**src/rtl/tdc_pkg.sv**
```systemverilog
// Shared types and constants for the trigger TDC sequencer.
package tdc_pkg;

  localparam int CNT_W_DEF = 32;

  // Bit positions inside res_err.
  localparam int ERR_TO    = 0;
  localparam int ERR_RANGE = 1;

  typedef enum logic [2:0] {
    IDLE,
    CLR,
    WAIT_RISE,
    WAIT_FALL,
    SETTLE,
    DONE
  } tdc_state_e;

endpackage

```
**src/rtl/sync_edge_det.sv**
```systemverilog
// Two-flop synchronizer for an asynchronous level, with single-cycle rise/fall pulses
// derived from the synchronized level and its one-cycle delayed copy.
module sync_edge_det (
  input  logic clk,
  input  logic rst_n,
  input  logic async_i,
  output logic rise_o,
  output logic fall_o
);

  // [0],[1] form the synchronizer; [1] is the safe level, [2] its delayed copy.
  logic [2:0] sr_q;

  // NOTE: registers take non-blocking assignments so every flop samples the pre-edge value.
  always_ff @(posedge clk or negedge rst_n) begin
    if (!rst_n) begin
      sr_q <= '0;
    end else begin
      sr_q <= {sr_q[1:0], async_i};
    end
  end

  assign rise_o =  sr_q[1] & ~sr_q[2];
  assign fall_o = ~sr_q[1] &  sr_q[2];

endmodule

```
**src/rtl/tdc_seq_ctrl.sv**
```systemverilog
// Trigger TDC sequencer: clears and arms the TDC, tracks Expanded_T, captures and
// range-checks the count, and returns one result per trigger over valid/ready.
// Optional calibration statistics are enabled by defining TDC_SEQ_CAL_EN.
module tdc_seq_ctrl
  import tdc_pkg::*;
#(
  parameter int CNT_W      = CNT_W_DEF,
  parameter int CLR_CYC    = 4,
  parameter int SETTLE_CYC = 3,
  parameter int TO_W       = 16,
  parameter int TO_CYC     = 50000,
  parameter int MIN_CNT    = 16,
  parameter int MAX_CNT    = 4000
) (
  input  logic             rxclk,
  input  logic             rst_n,
  input  logic             arm,
  output logic             tdc_en,
  input  logic             expanded_t,
  input  logic [CNT_W-1:0] tdc_cnt,
  output logic             busy,
  output logic [CNT_W-1:0] res_cnt,
  output logic [1:0]       res_err,
  output logic             res_valid,
  input  logic             res_ready
`ifdef TDC_SEQ_CAL_EN
  ,
  input  logic             cal_clr,
  output logic [CNT_W-1:0] cal_min,
  output logic [CNT_W-1:0] cal_max,
  output logic [15:0]      cal_n
`endif
);

  localparam logic [TO_W-1:0] CLR_LOAD    = TO_W'(CLR_CYC - 1);
  localparam logic [TO_W-1:0] SETTLE_LAST = TO_W'(SETTLE_CYC - 1);
  localparam logic [TO_W-1:0] TO_LAST     = TO_W'(TO_CYC - 1);

  tdc_state_e       state_q, state_d;
  logic [TO_W-1:0]  cnt_q, cnt_d;
  logic [CNT_W-1:0] res_cnt_q, res_cnt_d;
  logic [1:0]       res_err_q, res_err_d;
  logic             e_rise, e_fall;
  logic             to_hit, out_of_range;
  logic [TO_W-1:0]  cnt_inc;

  sync_edge_det u_sync (
    .clk    (rxclk),
    .rst_n  (rst_n),
    .async_i(expanded_t),
    .rise_o (e_rise),
    .fall_o (e_fall)
  );

  always_ff @(posedge rxclk or negedge rst_n) begin
    if (!rst_n) begin
      state_q   <= IDLE;
      cnt_q     <= '0;
      res_cnt_q <= '0;
      res_err_q <= '0;
    end else begin
      state_q   <= state_d;
      cnt_q     <= cnt_d;
      res_cnt_q <= res_cnt_d;
      res_err_q <= res_err_d;
    end
  end

  assign to_hit       = (cnt_q == TO_LAST);
  assign cnt_inc      = (cnt_q == '1) ? cnt_q : cnt_q + 1'b1;
  assign out_of_range = (tdc_cnt < CNT_W'(MIN_CNT)) || (tdc_cnt > CNT_W'(MAX_CNT));

  // NOTE: every signal driven here gets a default first, so no path can infer a latch.
  always_comb begin
    state_d   = state_q;
    cnt_d     = cnt_q;
    res_cnt_d = res_cnt_q;
    res_err_d = res_err_q;
    unique case (state_q)
      IDLE: begin
        if (arm) begin
          state_d = CLR;
          cnt_d   = CLR_LOAD;
        end
      end
      CLR: begin
        if (cnt_q == '0) begin
          state_d = WAIT_RISE;
        end else begin
          cnt_d = cnt_q - 1'b1;
        end
      end
      WAIT_RISE: begin
        // A level already high on entry gives no rise and ends in timeout.
        if (e_rise) begin
          state_d = WAIT_FALL;
          cnt_d   = '0;
        end else if (to_hit) begin
          state_d           = DONE;
          res_cnt_d         = '0;
          res_err_d         = '0;
          res_err_d[ERR_TO] = 1'b1;
        end else begin
          cnt_d = cnt_inc;
        end
      end
      WAIT_FALL: begin
        if (e_fall) begin
          state_d = SETTLE;
          cnt_d   = '0;
        end else if (to_hit) begin
          state_d           = DONE;
          res_cnt_d         = tdc_cnt;
          res_err_d         = '0;
          res_err_d[ERR_TO] = 1'b1;
        end else begin
          cnt_d = cnt_inc;
        end
      end
      SETTLE: begin
        if (cnt_q == SETTLE_LAST) begin
          state_d              = DONE;
          cnt_d                = '0;
          res_cnt_d            = tdc_cnt;
          res_err_d            = '0;
          res_err_d[ERR_RANGE] = out_of_range;
        end else begin
          cnt_d = cnt_inc;
        end
      end
      DONE: begin
        if (res_ready) begin
          state_d = IDLE;
          cnt_d   = '0;
        end
      end
      default: begin
        state_d = IDLE;
        cnt_d   = '0;
      end
    endcase
  end

  // Outputs decode straight from the state flops so reset clears the TDC at once.
  assign tdc_en    = (state_q == WAIT_RISE) || (state_q == WAIT_FALL) || (state_q == SETTLE);
  assign busy      = (state_q != IDLE);
  assign res_valid = (state_q == DONE);
  assign res_cnt   = res_cnt_q;
  assign res_err   = res_err_q;

`ifdef TDC_SEQ_CAL_EN
  logic [CNT_W-1:0] cal_min_q, cal_max_q;
  logic [15:0]      cal_n_q;
  logic             cal_upd;

  assign cal_upd = res_valid && res_ready && (res_err_q == 2'b00);

  always_ff @(posedge rxclk or negedge rst_n) begin
    if (!rst_n) begin
      cal_min_q <= '1;
      cal_max_q <= '0;
      cal_n_q   <= '0;
    end else if (cal_clr) begin
      cal_min_q <= '1;
      cal_max_q <= '0;
      cal_n_q   <= '0;
    end else if (cal_upd) begin
      if (res_cnt_q < cal_min_q) cal_min_q <= res_cnt_q;
      if (res_cnt_q > cal_max_q) cal_max_q <= res_cnt_q;
      if (cal_n_q != 16'hFFFF)   cal_n_q   <= cal_n_q + 16'd1;
    end
  end

  assign cal_min = cal_min_q;
  assign cal_max = cal_max_q;
  assign cal_n   = cal_n_q;
`endif

endmodule

```
**config.mk**
```make
export PLATFORM = asap7
export DESIGN_NAME = tdc_seq_ctrl
export DESIGN_NICKNAME = d
export VERILOG_FILES = /design/src/rtl/tdc_pkg.sv /design/src/rtl/sync_edge_det.sv /design/src/rtl/tdc_seq_ctrl.sv
export SDC_FILE = /design/constraint.sdc
export NUM_CORES = 1
export LEC_CHECK = 0
export ABC_CLOCK_PERIOD_IN_PS = 700
export BUFFER_PORTS_ARGS = -buffer_cell BUFx2_ASAP7_75t_R
export CAP_MARGIN = 30
export CORE_ASPECT_RATIO = 0.75
export CORE_MARGIN = 1
export CORE_UTILIZATION = 45
export CORNER = BC
export DETAILED_ROUTE_END_ITERATION = 8
export PLACE_DENSITY_LB_ADDON = 0.15
export SLEW_MARGIN = 20
export SYNTH_ARGS = -nofsm -noshare
export SYNTH_HDL_FRONTEND = slang
export SYNTH_HIERARCHICAL = 1
export SYNTH_MINIMUM_KEEP_SIZE = 0
export SYNTH_SLANG_ARGS = --single-unit
```
**constraint.sdc**
```tcl
# times in ps, capacitances in fF
create_clock -name rxclk -period 700 [get_ports rxclk]
set_clock_uncertainty 5 [all_clocks]
set_input_delay 35 -clock rxclk [delete_from_list [all_inputs] [get_ports rxclk]]
set_output_delay 35 -clock rxclk [all_outputs]
set_load 2 [all_outputs]
```
==> metrics, run 1 <==
Detailed Route WL=1149 µm; final setup TNS=0 ps; ANT cells=0; ys flop type=DFFASRHQNx1; footprint of the multi-input gates=26.96 µm²; vias=4,197; outcome=finished, violations left; post-synthesis simple-gate area fraction=24.60%; Die Y=11.59 µm; CP Capture Type=flip-flop; Final GP Congestion=0.5507; Post-CTS Setup Bufs=0; Clk Latency, worst-skew pair=47 ps; Starting DRT DRC Count=115; FF+latch count, synth=56; area share of fa/ha/maj cells after synthesis=0%; Reg2Reg Setup Slack=368 ps; post-synthesis cell area=55.13 µm²; dpl hpwl=854 µm; number of buffers inserted during clock tree synthesis=5; Pwr Total=0.7390 mW; area of the core=120.4 µm²; synth unique cells=36; DRC=0; Least-Margin Pin Slew=217.9 ps; final setup fails=0; XOR/XNOR Fraction of Synth Area=1.455%; Die Wd=14.78 µm; Critical Path Stages=4; Clock power frac=9.7%; Final Hold Vio Count=1; Gate power share=53.7%; sequential share of power=36.6%; Worst EP arrival=360 ps; WHS=-0.04697 ps; largest family of logic cells by synthesized area=simple AND/OR/NAND/NOR gates; min-delay worst type=input port to flip-flop; failing checks=negative hold slack; Worst-path clk slew=27 ps; critical path, cell by cell=OA211x2, AO21x1, NAND3x1, AO32x1; Hold EP=res_cnt[28]$_DFFE_PN0P_; sequential area share after synthesis=38.51%; FILL cells=654; global-route wire length before repair=1870 µm; Initial Utilization=45.77%; Top Ports=74; CTS tree=built; post_cts resized=0; vias per inst=6.858; reg2reg end=res_err[1]$_DFFE_PN0P_; WS Path Type=flip-flop to flip-flop; Final min period=332.5 ps; Root Driver=BUFx4; WL per Instance=1.877 µm; largest net degree at the start of global routing=57; slowest stage delay, CP=92 ps; vias in the first global route=3,888; CP required=728 ps; ANT nets after route=0; Register Area=21.23 µm²; Sink Count=56; Max Cap Viol=0; leakage power=31.39 nW; Clock Path Buffers=2; Warnings, synthesis=33; Tcrit/Tclk final=47.50%; GR Overflow Total=0; complex-gate fraction of the synthesized area=22.85%; Final #Nets=578; CTS Hold Bufs=2; P_int=0.4050 mW; P per Cell Area=11,670 nW/µm²; family with the most delay on the worst path=compound AO/OA/AOI/OAI gates; RR Startpoint=state_q[2]$_DFFE_PN0P_; GRT Total Usage=8.374%; hold_sp=tdc_cnt[28]; Max-slew headroom=31.92%; Max VDD drop=2.660 mV; die area=171.2 µm²; Mean Syn Cell Area=0.1270 µm²; f_max=3.008 GHz; Startpoint Class=flip-flop; H-tree levels=2; floorplan row count=35; Max Slew Vio Count=0; asr flop ratio synth=100.0%; Gate Count Post-Synth=434; slowest cell on the critical path=NAND3x1; worst hold path cell count=4; Port Buf Inserts=73; Worst Path Buf+Inv=0; RSZ-0062 raised after global routing=no; share of cells above drive strength 1=23.06%; Layout area overhead=14.84%; switching portion of total power=45.19%; CP Max Fanout=33; Psw=0.3339 mW; router iterations before antenna repair=4; reg2reg path depth=4
-- metal layers --
layer	up-vias	track usage, %	wire (µm)
M2	2281	21.14	471
M3	236	15.31	517
M6	0	0	0
M1	1625	-	-
M7	-	0	0
M5	0	2.058	51
M4	55	2.805	110
-- worst reg2reg max path: cells and delay by family (launching register included) --
family | cells | stage delay, ps
AND/OR/NAND/NOR | 1 | 93
AO/OA/AOI/OAI | 3 | 140
flip-flops | 1 | 81
-- cell usage after synthesis, drive strengths merged (2+ instances only) --
cell type,count,area [µm²]
NOR2,10,0.9331
OAI21,47,5.482
AND4,14,1.429
AOI211,2,0.3499
OR2,6,0.5249
DFFASRHQN,56,21.23
XOR2,4,0.6415
NAND2,18,1.633
AND2,12,1.108
OA211,4,0.4666
AND5,5,0.5832
OR4,9,0.9185
OR5,9,1.050
AO22,2,0.2624
TIEHI,2,0.08748
INV,85,3.762
AOI21,14,1.633
OA21,4,0.4082
AO21,27,2.362
BUF,34,3.091
AO32,7,0.8165
OR3,40,3.528
AND3,12,1.050
NAND3,5,0.8019
AO221,3,0.4374
-- worst max-delay path by stage --
stage | start | to | slack (ps)
floorplan | cnt_q[4]$_DFFE_PN0P_ | cnt_q[12]$_DFFE_PN0P_ | 457
global placement | state_q[2]$_DFFE_PN0P_ | res_err[1]$_DFFE_PN0P_ | 381
detailed placement | state_q[2]$_DFFE_PN0P_ | res_err[1]$_DFFE_PN0P_ | 377
CTS | state_q[2]$_DFFE_PN0P_ | res_err[1]$_DFFE_PN0P_ | 373
global route | state_q[2]$_DFFE_PN0P_ | res_err[1]$_DFFE_PN0P_ | 360
finish | state_q[2]$_DFFE_PN0P_ | res_err[1]$_DFFE_PN0P_ | 368
-- cell type report --
type | instances | area share (%)
Multi-Input combinational cell | 257 | 42.58
Tap cell | 70 | 3.224
Tie cell | 56 | 3.869
Timing Repair Buffer | 80 | 9.351
Inverter | 85 | 5.942
Sequential cell | 56 | 33.53
Clock inverter | 2 | 0.3224
Clock buffer | 6 | 1.175
-- registers in the layout, summed over array words and instances (netlist names) --
register,count
res_cnt,32
res_err,2
state_q,3
cnt_q,16
u_sync/sr_q,3
-- metrics by stage --
| step | cells | hold slack (ps) | cell area, µm² | worst slack, ps | utilization (%) |
|---|---|---|---|---|---|
| global route | 612 | 0.005933 | 63.31 | 360.3 | 52.57 |
| floorplan | 488 | 13.10 | 57.49 | 456.5 | - |
| CTS | 609 | 0.2634 | 63.09 | 372.5 | 52.39 |
| detailed placement | 599 | 26.32 | 61.99 | 377.4 | 51.48 |
| global placement | 598 | 26.14 | 61.85 | 380.7 | 51.36 |
| finish | 612 | -0.04697 | 63.31 | 367.5 | 52.57 |
-- power by group through the flow --
stage                     clock [mW]  combinational [mW]  sequential, mW
after global routing          0.0765               0.416           0.276
after floorplan                    0               0.384           0.226
final                         0.0720               0.397           0.270
after detailed placement           0               0.395           0.274
after global placement             0               0.390           0.273
after CTS                     0.0735               0.396           0.270
-- logic make-up after synthesis --
| kind of cell | after synthesis |
|---|---|
| and+or+nand+nor | 140 |
| buffers and inverters | 119 |
| DFF | 56 |
| AOI/OAI and AO/OA | 112 |
| xor gates and xnor gates | 5 |
| other | 2 |
-- cells in the final DEF (no fill, tap or decap) --
| cell type | Yosys | layout |
|---|---|---|
| AND2x2 | 11 | 11 |
| AND2x4 | 1 | 1 |
| AND3x1 | 12 | 12 |
| AND4x1 | 14 | 14 |
| AND5x1 | 5 | 5 |
| AO21x1 | 27 | 27 |
| AO221x1 | 3 | 3 |
| AO22x1 | 2 | 2 |
| AO31x2 | 1 | 1 |
| AO32x1 | 7 | 7 |
| AOI211x1 | 2 | 2 |
| AOI21x1 | 14 | 14 |
| AOI22x1 | 1 | 1 |
| BUFx12 | 0 | 1 |
| BUFx2 | 16 | 78 |
| BUFx3 | 11 | 1 |
| BUFx4 | 0 | 5 |
| BUFx6f | 5 | 1 |
| DFFASRHQNx1 | 56 | 56 |
| INVx1 | 84 | 84 |
| INVx4 | 1 | 1 |
| INVx5 | 0 | 2 |
| NAND2x1 | 17 | 17 |
| NAND2x2 | 1 | 1 |
| NAND3x1 | 5 | 5 |
| NOR2x1 | 9 | 9 |
| NOR2x2 | 1 | 1 |
| OA211x2 | 4 | 4 |
| OA21x2 | 4 | 4 |
| OAI21x1 | 47 | 47 |
| OR2x2 | 6 | 6 |
| OR3x1 | 38 | 38 |
| OR3x2 | 2 | 2 |
| OR4x1 | 9 | 9 |
| OR5x1 | 9 | 9 |
| TIEHIx1 | 2 | 56 |
| XNOR2x2 | 1 | 1 |
| XOR2x2 | 4 | 4 |
Note: power is estimated with default switching activity, not from simulation.
==> run 2: changes to the inputs <==
- ABC_AREA: unset -> 1
- ABC_CLOCK_PERIOD_IN_PS: 700 -> 290
- clock period: 700 -> 290 ps (I/O delays scaled with it)
==> run 2 against run 1 <==
  * The flow still finishes with violations (negative hold slack)
  * Combinational power grew to 2.7 times the previous value
  * Global-route usage about the same
  * Cell area increased by 29%
  * Die area is 22% higher
  * Non-clock buffer count increased by 42
  * First-iteration DRC count down 43%
  * Sequential power is 100% higher
  * Critical path depth up 5
  * Maximum frequency increased by 23%
  * Core utilization grew 1.7 points
  * Sequential share of layout area fell by 7.6 points
  * Count of clock-buffer cells in the layout did not move
  * Largest cell class unchanged
  * Largest power group unchanged
==> metrics, run 2 <==
Least-Margin Pin Slew=192.2 ps; vias per inst=6.141; P per Cell Area=22,080 nW/µm²; Post-CTS Setup Bufs=0; asr flop ratio synth=100.0%; failing checks=negative hold slack; WL per Instance=1.700 µm; placed cell areas=78.22 µm²; Register Area=21.23 µm²; number of buffers inserted during clock tree synthesis=5; H-tree levels=2; Gate Count Post-Synth=568; post_cts resized=0; design area=81.79 µm²; CP Capture Type=flip-flop; dpl hpwl=1034 µm; CTS Hold Bufs=36; GRT Total Usage=8.382%; slowest cell on the critical path=DFFASRHQNx1; f_max=3.708 GHz; most frequent cells in the layout=109 x BUFx2, 103 x INVx1, 84 x NOR2x1; Synth area leader=DFFASRHQNx1; footprint of the multi-input gates=40.59 µm²; Worst Path Buf+Inv=1; Top Ports=74; top cell type's share of synthesized area=30.47%; Max-slew headroom=39.93%; Port Buf Inserts=73; Layout area overhead=17.41%; Tcrit/Tclk final=92.99%; Worst EP arrival=299 ps; Final min period=269.7 ps; Clk Latency, worst-skew pair=46 ps; slack of the critical path=20.34 ps; CTS tree=built; CP Max Fanout=32; Psw=0.8765 mW; fin util=54.28%; Starting DRT DRC Count=66; pre-CTS setup slack=30.02 ps; ANT cells=0; Final GP Congestion=0.5497; RSZ-0062 raised after global routing=no; final setup fails=0; Root Driver=BUFx4; outcome=finished, violations left; switching portion of total power=48.53%; GR Overflow Total=0; ANT nets after route=0; Die Wd=16.37 µm; Pwr Total=1.806 mW; vias=4,950; WS Path Type=flip-flop to flip-flop; Largest register FFs=32; Initial Utilization=46.23%; DRC=0; most common cell after layout, fill and taps aside=BUFx2; area of the core=150.7 µm²; FF+latch count, synth=56; Max VDD drop=5.249 mV; Startpoint Class=flip-flop; Placed Cells incl. Taps=762; WHS=-2.700 ps; Max Cap Viol=0; Max Slew Vio Count=0; Final Non-Filler Cells=806; P_int=0.9297 mW; Detailed Route WL=1370 µm; Clock Path Buffers=2; floorplan row count=39; Die Y=12.78 µm; family with the most delay on the worst path=simple AND/OR/NAND/NOR gates; Gate power share=60.4%; synth unique cells=34; largest net degree at the start of global routing=57; vias in the first global route=4,877; Clock power frac=9.8%; share of cells above drive strength 1=32.97%; Sink Count=56; Final Hold Vio Count=9; global-route wire length before repair=2295 µm; synth cell count leaders=103 x INVx1, 84 x NOR2x1, 68 x NAND2x2; Worst-path clk slew=25 ps; sequential share of power=29.9%; critical path, cell by cell=NAND2x1, INVx1, NAND2x1, NOR2x1, NAND2x2, AND2x4, NOR2x2, AO21x1, NAND2x2; router iterations before antenna repair=3; die area=209.1 µm²; Final #Nets=764; final setup TNS=0 ps; leakage power=50.07 nW; sequential area share after synthesis=30.47%; FILL cells=850; Mean Syn Cell Area=0.1226 µm²; ys flop type=DFFASRHQNx1; Warnings, synthesis=33; Synth area leaders=DFFASRHQNx1 30%, NAND2x2 14%, NOR2x1 11%, NAND2x1 6.7%, INVx1 6.5%; min-delay worst type=input port to async pin; slowest stage delay, CP=58 ps; CP required=319 ps; post-synthesis cell area=69.66 µm²; cell with the most instances after synthesis=INVx1
[run 2: worst register-to-register path, stage by stage, from the launching register on]
cell and delay (ps):
DFFASRHQNx1 58, NAND2x1 29, INVx1 13, NAND2x1 16, NOR2x1 14, NAND2x2 18, AND2x4 19, NOR2x2 31
AO21x1 47, NAND2x2 9
[run 2: area by class of cell]
| cell class | count | share of cell area [%] |
|---|---|---|
| Tie cell | 56 | 2.995 |
| Clock inverter | 2 | 0.2496 |
| Clock buffer | 6 | 0.9091 |
| Multi-Input combinational cell | 376 | 49.63 |
| Timing Repair Buffer | 122 | 11.32 |
| Inverter | 110 | 6.168 |
| Tap cell | 78 | 2.781 |
| Sequential cell | 56 | 25.95 |
[run 2: routing by layer]
layer	vias to the layer above	GRT usage (%)	routed length (µm)	share of wire, %
M6	0	0	0	0
M2	2676	21.68	614	45
M3	224	15.02	598	44
M1	1997	-	-	-
M4	53	1.948	100	7.3
M5	0	2.693	57	4.2
M7	-	0	0	0
[run 2: logic make-up after synthesis]
kind of cell	after synthesis	share of synthesized area (%)
AND/OR/NAND/NOR	260	40.52
buffers and inverters	134	11.13
AO/OA/AOI/OAI	112	16.83
flip-flops	56	30.47
XOR/XNOR	4	0.9209
other	2	0.1256
[run 2: worst paths after layout]
path / from / endpoint / slack (ps) / depth (start not counted)
min in group rxclk: tdc_cnt[18] / res_cnt[18]$_DFFE_PN0P_ / 4 / 6
hold reg to reg: u_sync/sr_q[0]$_DFF_PN0_ / u_sync/sr_q[1]$_DFF_PN0_ / 28 / 1
hold / removal: rst_n / res_cnt[12]$_DFFE_PN0P_ / -3 / 1
max in group asynchronous: rst_n / cnt_q[9]$_DFFE_PN0P_ / 242 / 1
setup / recovery: cnt_q[11]$_DFFE_PN0P_ / res_cnt[24]$_DFFE_PN0P_ / 20 / 9
setup reg to reg: cnt_q[11]$_DFFE_PN0P_ / res_cnt[24]$_DFFE_PN0P_ / 20 / 9
[run 2: power groups by stage]
stage                     Clock [mW]  Sequential (mW)  Combinational, mW
final                          0.176            0.540               1.09
after global placement             0            0.548               1.08
after detailed placement           0            0.550               1.08
after CTS                      0.181            0.540               1.09
after floorplan                    0            0.515              0.955
after global routing           0.188            0.549               1.15
==> run 3: changes to the inputs <==
==> constraint.sdc (replaced) <==
# times in ps, capacitances in fF
create_clock -name rxclk -period 290 [get_ports rxclk]
set_clock_uncertainty 5 [all_clocks]
set_input_delay 0 -clock rxclk [delete_from_list [all_inputs] [get_ports rxclk]]
set_output_delay 0 -clock rxclk [all_outputs]
set_load 2 [all_outputs]
==> run 3 against run 2 <==
  * The flow still finishes with violations (negative hold slack)
  * Cell area is 3.9% higher
  * Core utilization is 2.1 points higher
  * Die area stayed put
  * Count of clock-buffer cells in the layout unchanged
  * Sequential share of layout area decreased by 0.98 points
  * Flip-flop and latch count did not move
  * Non-clock buffer count up 44
  * Critical endpoint unchanged
  * Largest cell class unchanged
==> metrics, run 3 (synthesized netlist as in run 2, its figures left out) <==
outcome=finished, violations left; failing checks=negative hold slack; WL per Instance=1.678 µm; most common cell after layout, fill and taps aside=BUFx2; Placed Cells incl. Taps=762; Top Ports=74; final setup TNS=0 ps; min-delay worst type=input port to async pin; design area=85.00 µm²; floorplan row count=39; f_max=3.707 GHz; WHS=-3.343 ps; vias in the first global route=5,086; most frequent cells in the layout=153 x BUFx2, 103 x INVx1, 84 x NOR2x1; Layout area overhead=22.02%; Starting DRT DRC Count=77; Final #Nets=808; share of cells above drive strength 1=36.79%; Clk Latency, worst-skew pair=46 ps; router iterations before antenna repair=4; GR Overflow Total=0; Startpoint Class=flip-flop; slack of the critical path=20.27 ps; vias per inst=6.086; FILL cells=834; Max Slew Vio Count=0; Pwr Total=1.820 mW; die area=209.1 µm²; global-route wire length before repair=2376 µm; Final Hold Vio Count=9; Die Wd=16.37 µm; vias=5,173; Max VDD drop=5.237 mV; RSZ-0062 raised after global routing=no; Die Y=12.78 µm; CP Max Fanout=32; Tcrit/Tclk final=93.01%; Final GP Congestion=0.5497; DRC=0; ANT nets after route=0; Max Cap Viol=0; Final min period=269.7 ps; number of buffers inserted during clock tree synthesis=5; H-tree levels=2; area of the core=150.7 µm²; pre-CTS setup slack=30.02 ps; Final Non-Filler Cells=850; Worst-path clk slew=24 ps; final setup fails=0; ANT cells=0; placed cell areas=78.22 µm²; CP required=319 ps; Largest register FFs=32; largest net degree at the start of global routing=48; dpl hpwl=1034 µm; Detailed Route WL=1426 µm; Port Buf Inserts=73; Max-slew headroom=44.66%; CTS tree=built; Sink Count=56; Least-Margin Pin Slew=177.1 ps; Root Driver=BUFx4; Clock Path Buffers=2; Initial Utilization=46.23%; Worst EP arrival=299 ps; GRT Total Usage=8.669%; fin util=56.41%; WS Path Type=flip-flop to flip-flop; P per Cell Area=21,410 nW/µm²; leakage power=52.08 nW; CP Capture Type=flip-flop
## run 3: cell count changes in the layout (fill, tap and decap cells not counted)
| cell | before | now |
|---|---|---|
| BUFx2 | 109 | 153 |
## run 3: worst max-delay path, stage by stage (launching register included)
cell         delay, ps
DFFASRHQNx1         58
NAND2x1             28
INVx1               12
NAND2x1             16
NOR2x1              14
NAND2x2             17
AND2x4              18
NOR2x2              31
AO21x1              35
NAND2x2              8
## run 3: per-layer routing
layer / vias up / routed length, µm / GRT usage (%)
M7: - / 0 / 0
M6: 0 / 0 / 0
M5: 0 / 58 / 2.713
M4: 55 / 105 / 1.910
M3: 243 / 635 / 15.92
M2: 2790 / 626 / 22.12
M1: 2085 / - / -
## run 3: area by class of cell
type | count | area, µm² | share of cell area [%]
clock buffer | 6 | 0.7436 | 0.8748
clock inverter | 2 | 0.2041 | 0.2401
inverter | 110 | 5.045 | 5.935
multi-input combinational | 376 | 40.59 | 47.75
sequential | 56 | 21.23 | 24.97
tap | 78 | 2.274 | 2.676
tie | 56 | 2.449 | 2.882
timing repair buffer | 166 | 12.47 | 14.67
## run 3: repair_timing
item / CTS / global route
setup endpoints to repair: 0 / 0
hold endpoints to repair: 92 / 0
setup buffers: 0 / 0
hold buffers: 80 / 0
resized for setup: 0 / 0
## run 3: worst paths after layout
check,start,to,slack [ps],cells past startpoint
worst max-delay path,cnt_q[11]$_DFFE_PN0P_,res_cnt[24]$_DFFE_PN0P_,20,9
worst min-delay path,rst_n,cnt_q[0]$_DFFE_PN0P_,-3,3
worst max register to register,cnt_q[11]$_DFFE_PN0P_,res_cnt[24]$_DFFE_PN0P_,20,9
worst min register to register,u_sync/sr_q[0]$_DFF_PN0_,u_sync/sr_q[1]$_DFF_PN0_,28,1
max in group asynchronous,rst_n,u_sync/sr_q[1]$_DFF_PN0_,218,4
min in group rxclk,tdc_cnt[13],res_cnt[13]$_DFFE_PN0P_,3,7
## run 3: power breakdown
part / switching, mW / internal (mW) / total [mW]
registers: 0.113 / 0.427 / 0.539
clock network: 0.104 / 0.0712 / 0.175
logic: 0.663 / 0.442 / 1.10
total: 0.879 / 0.940 / 1.82
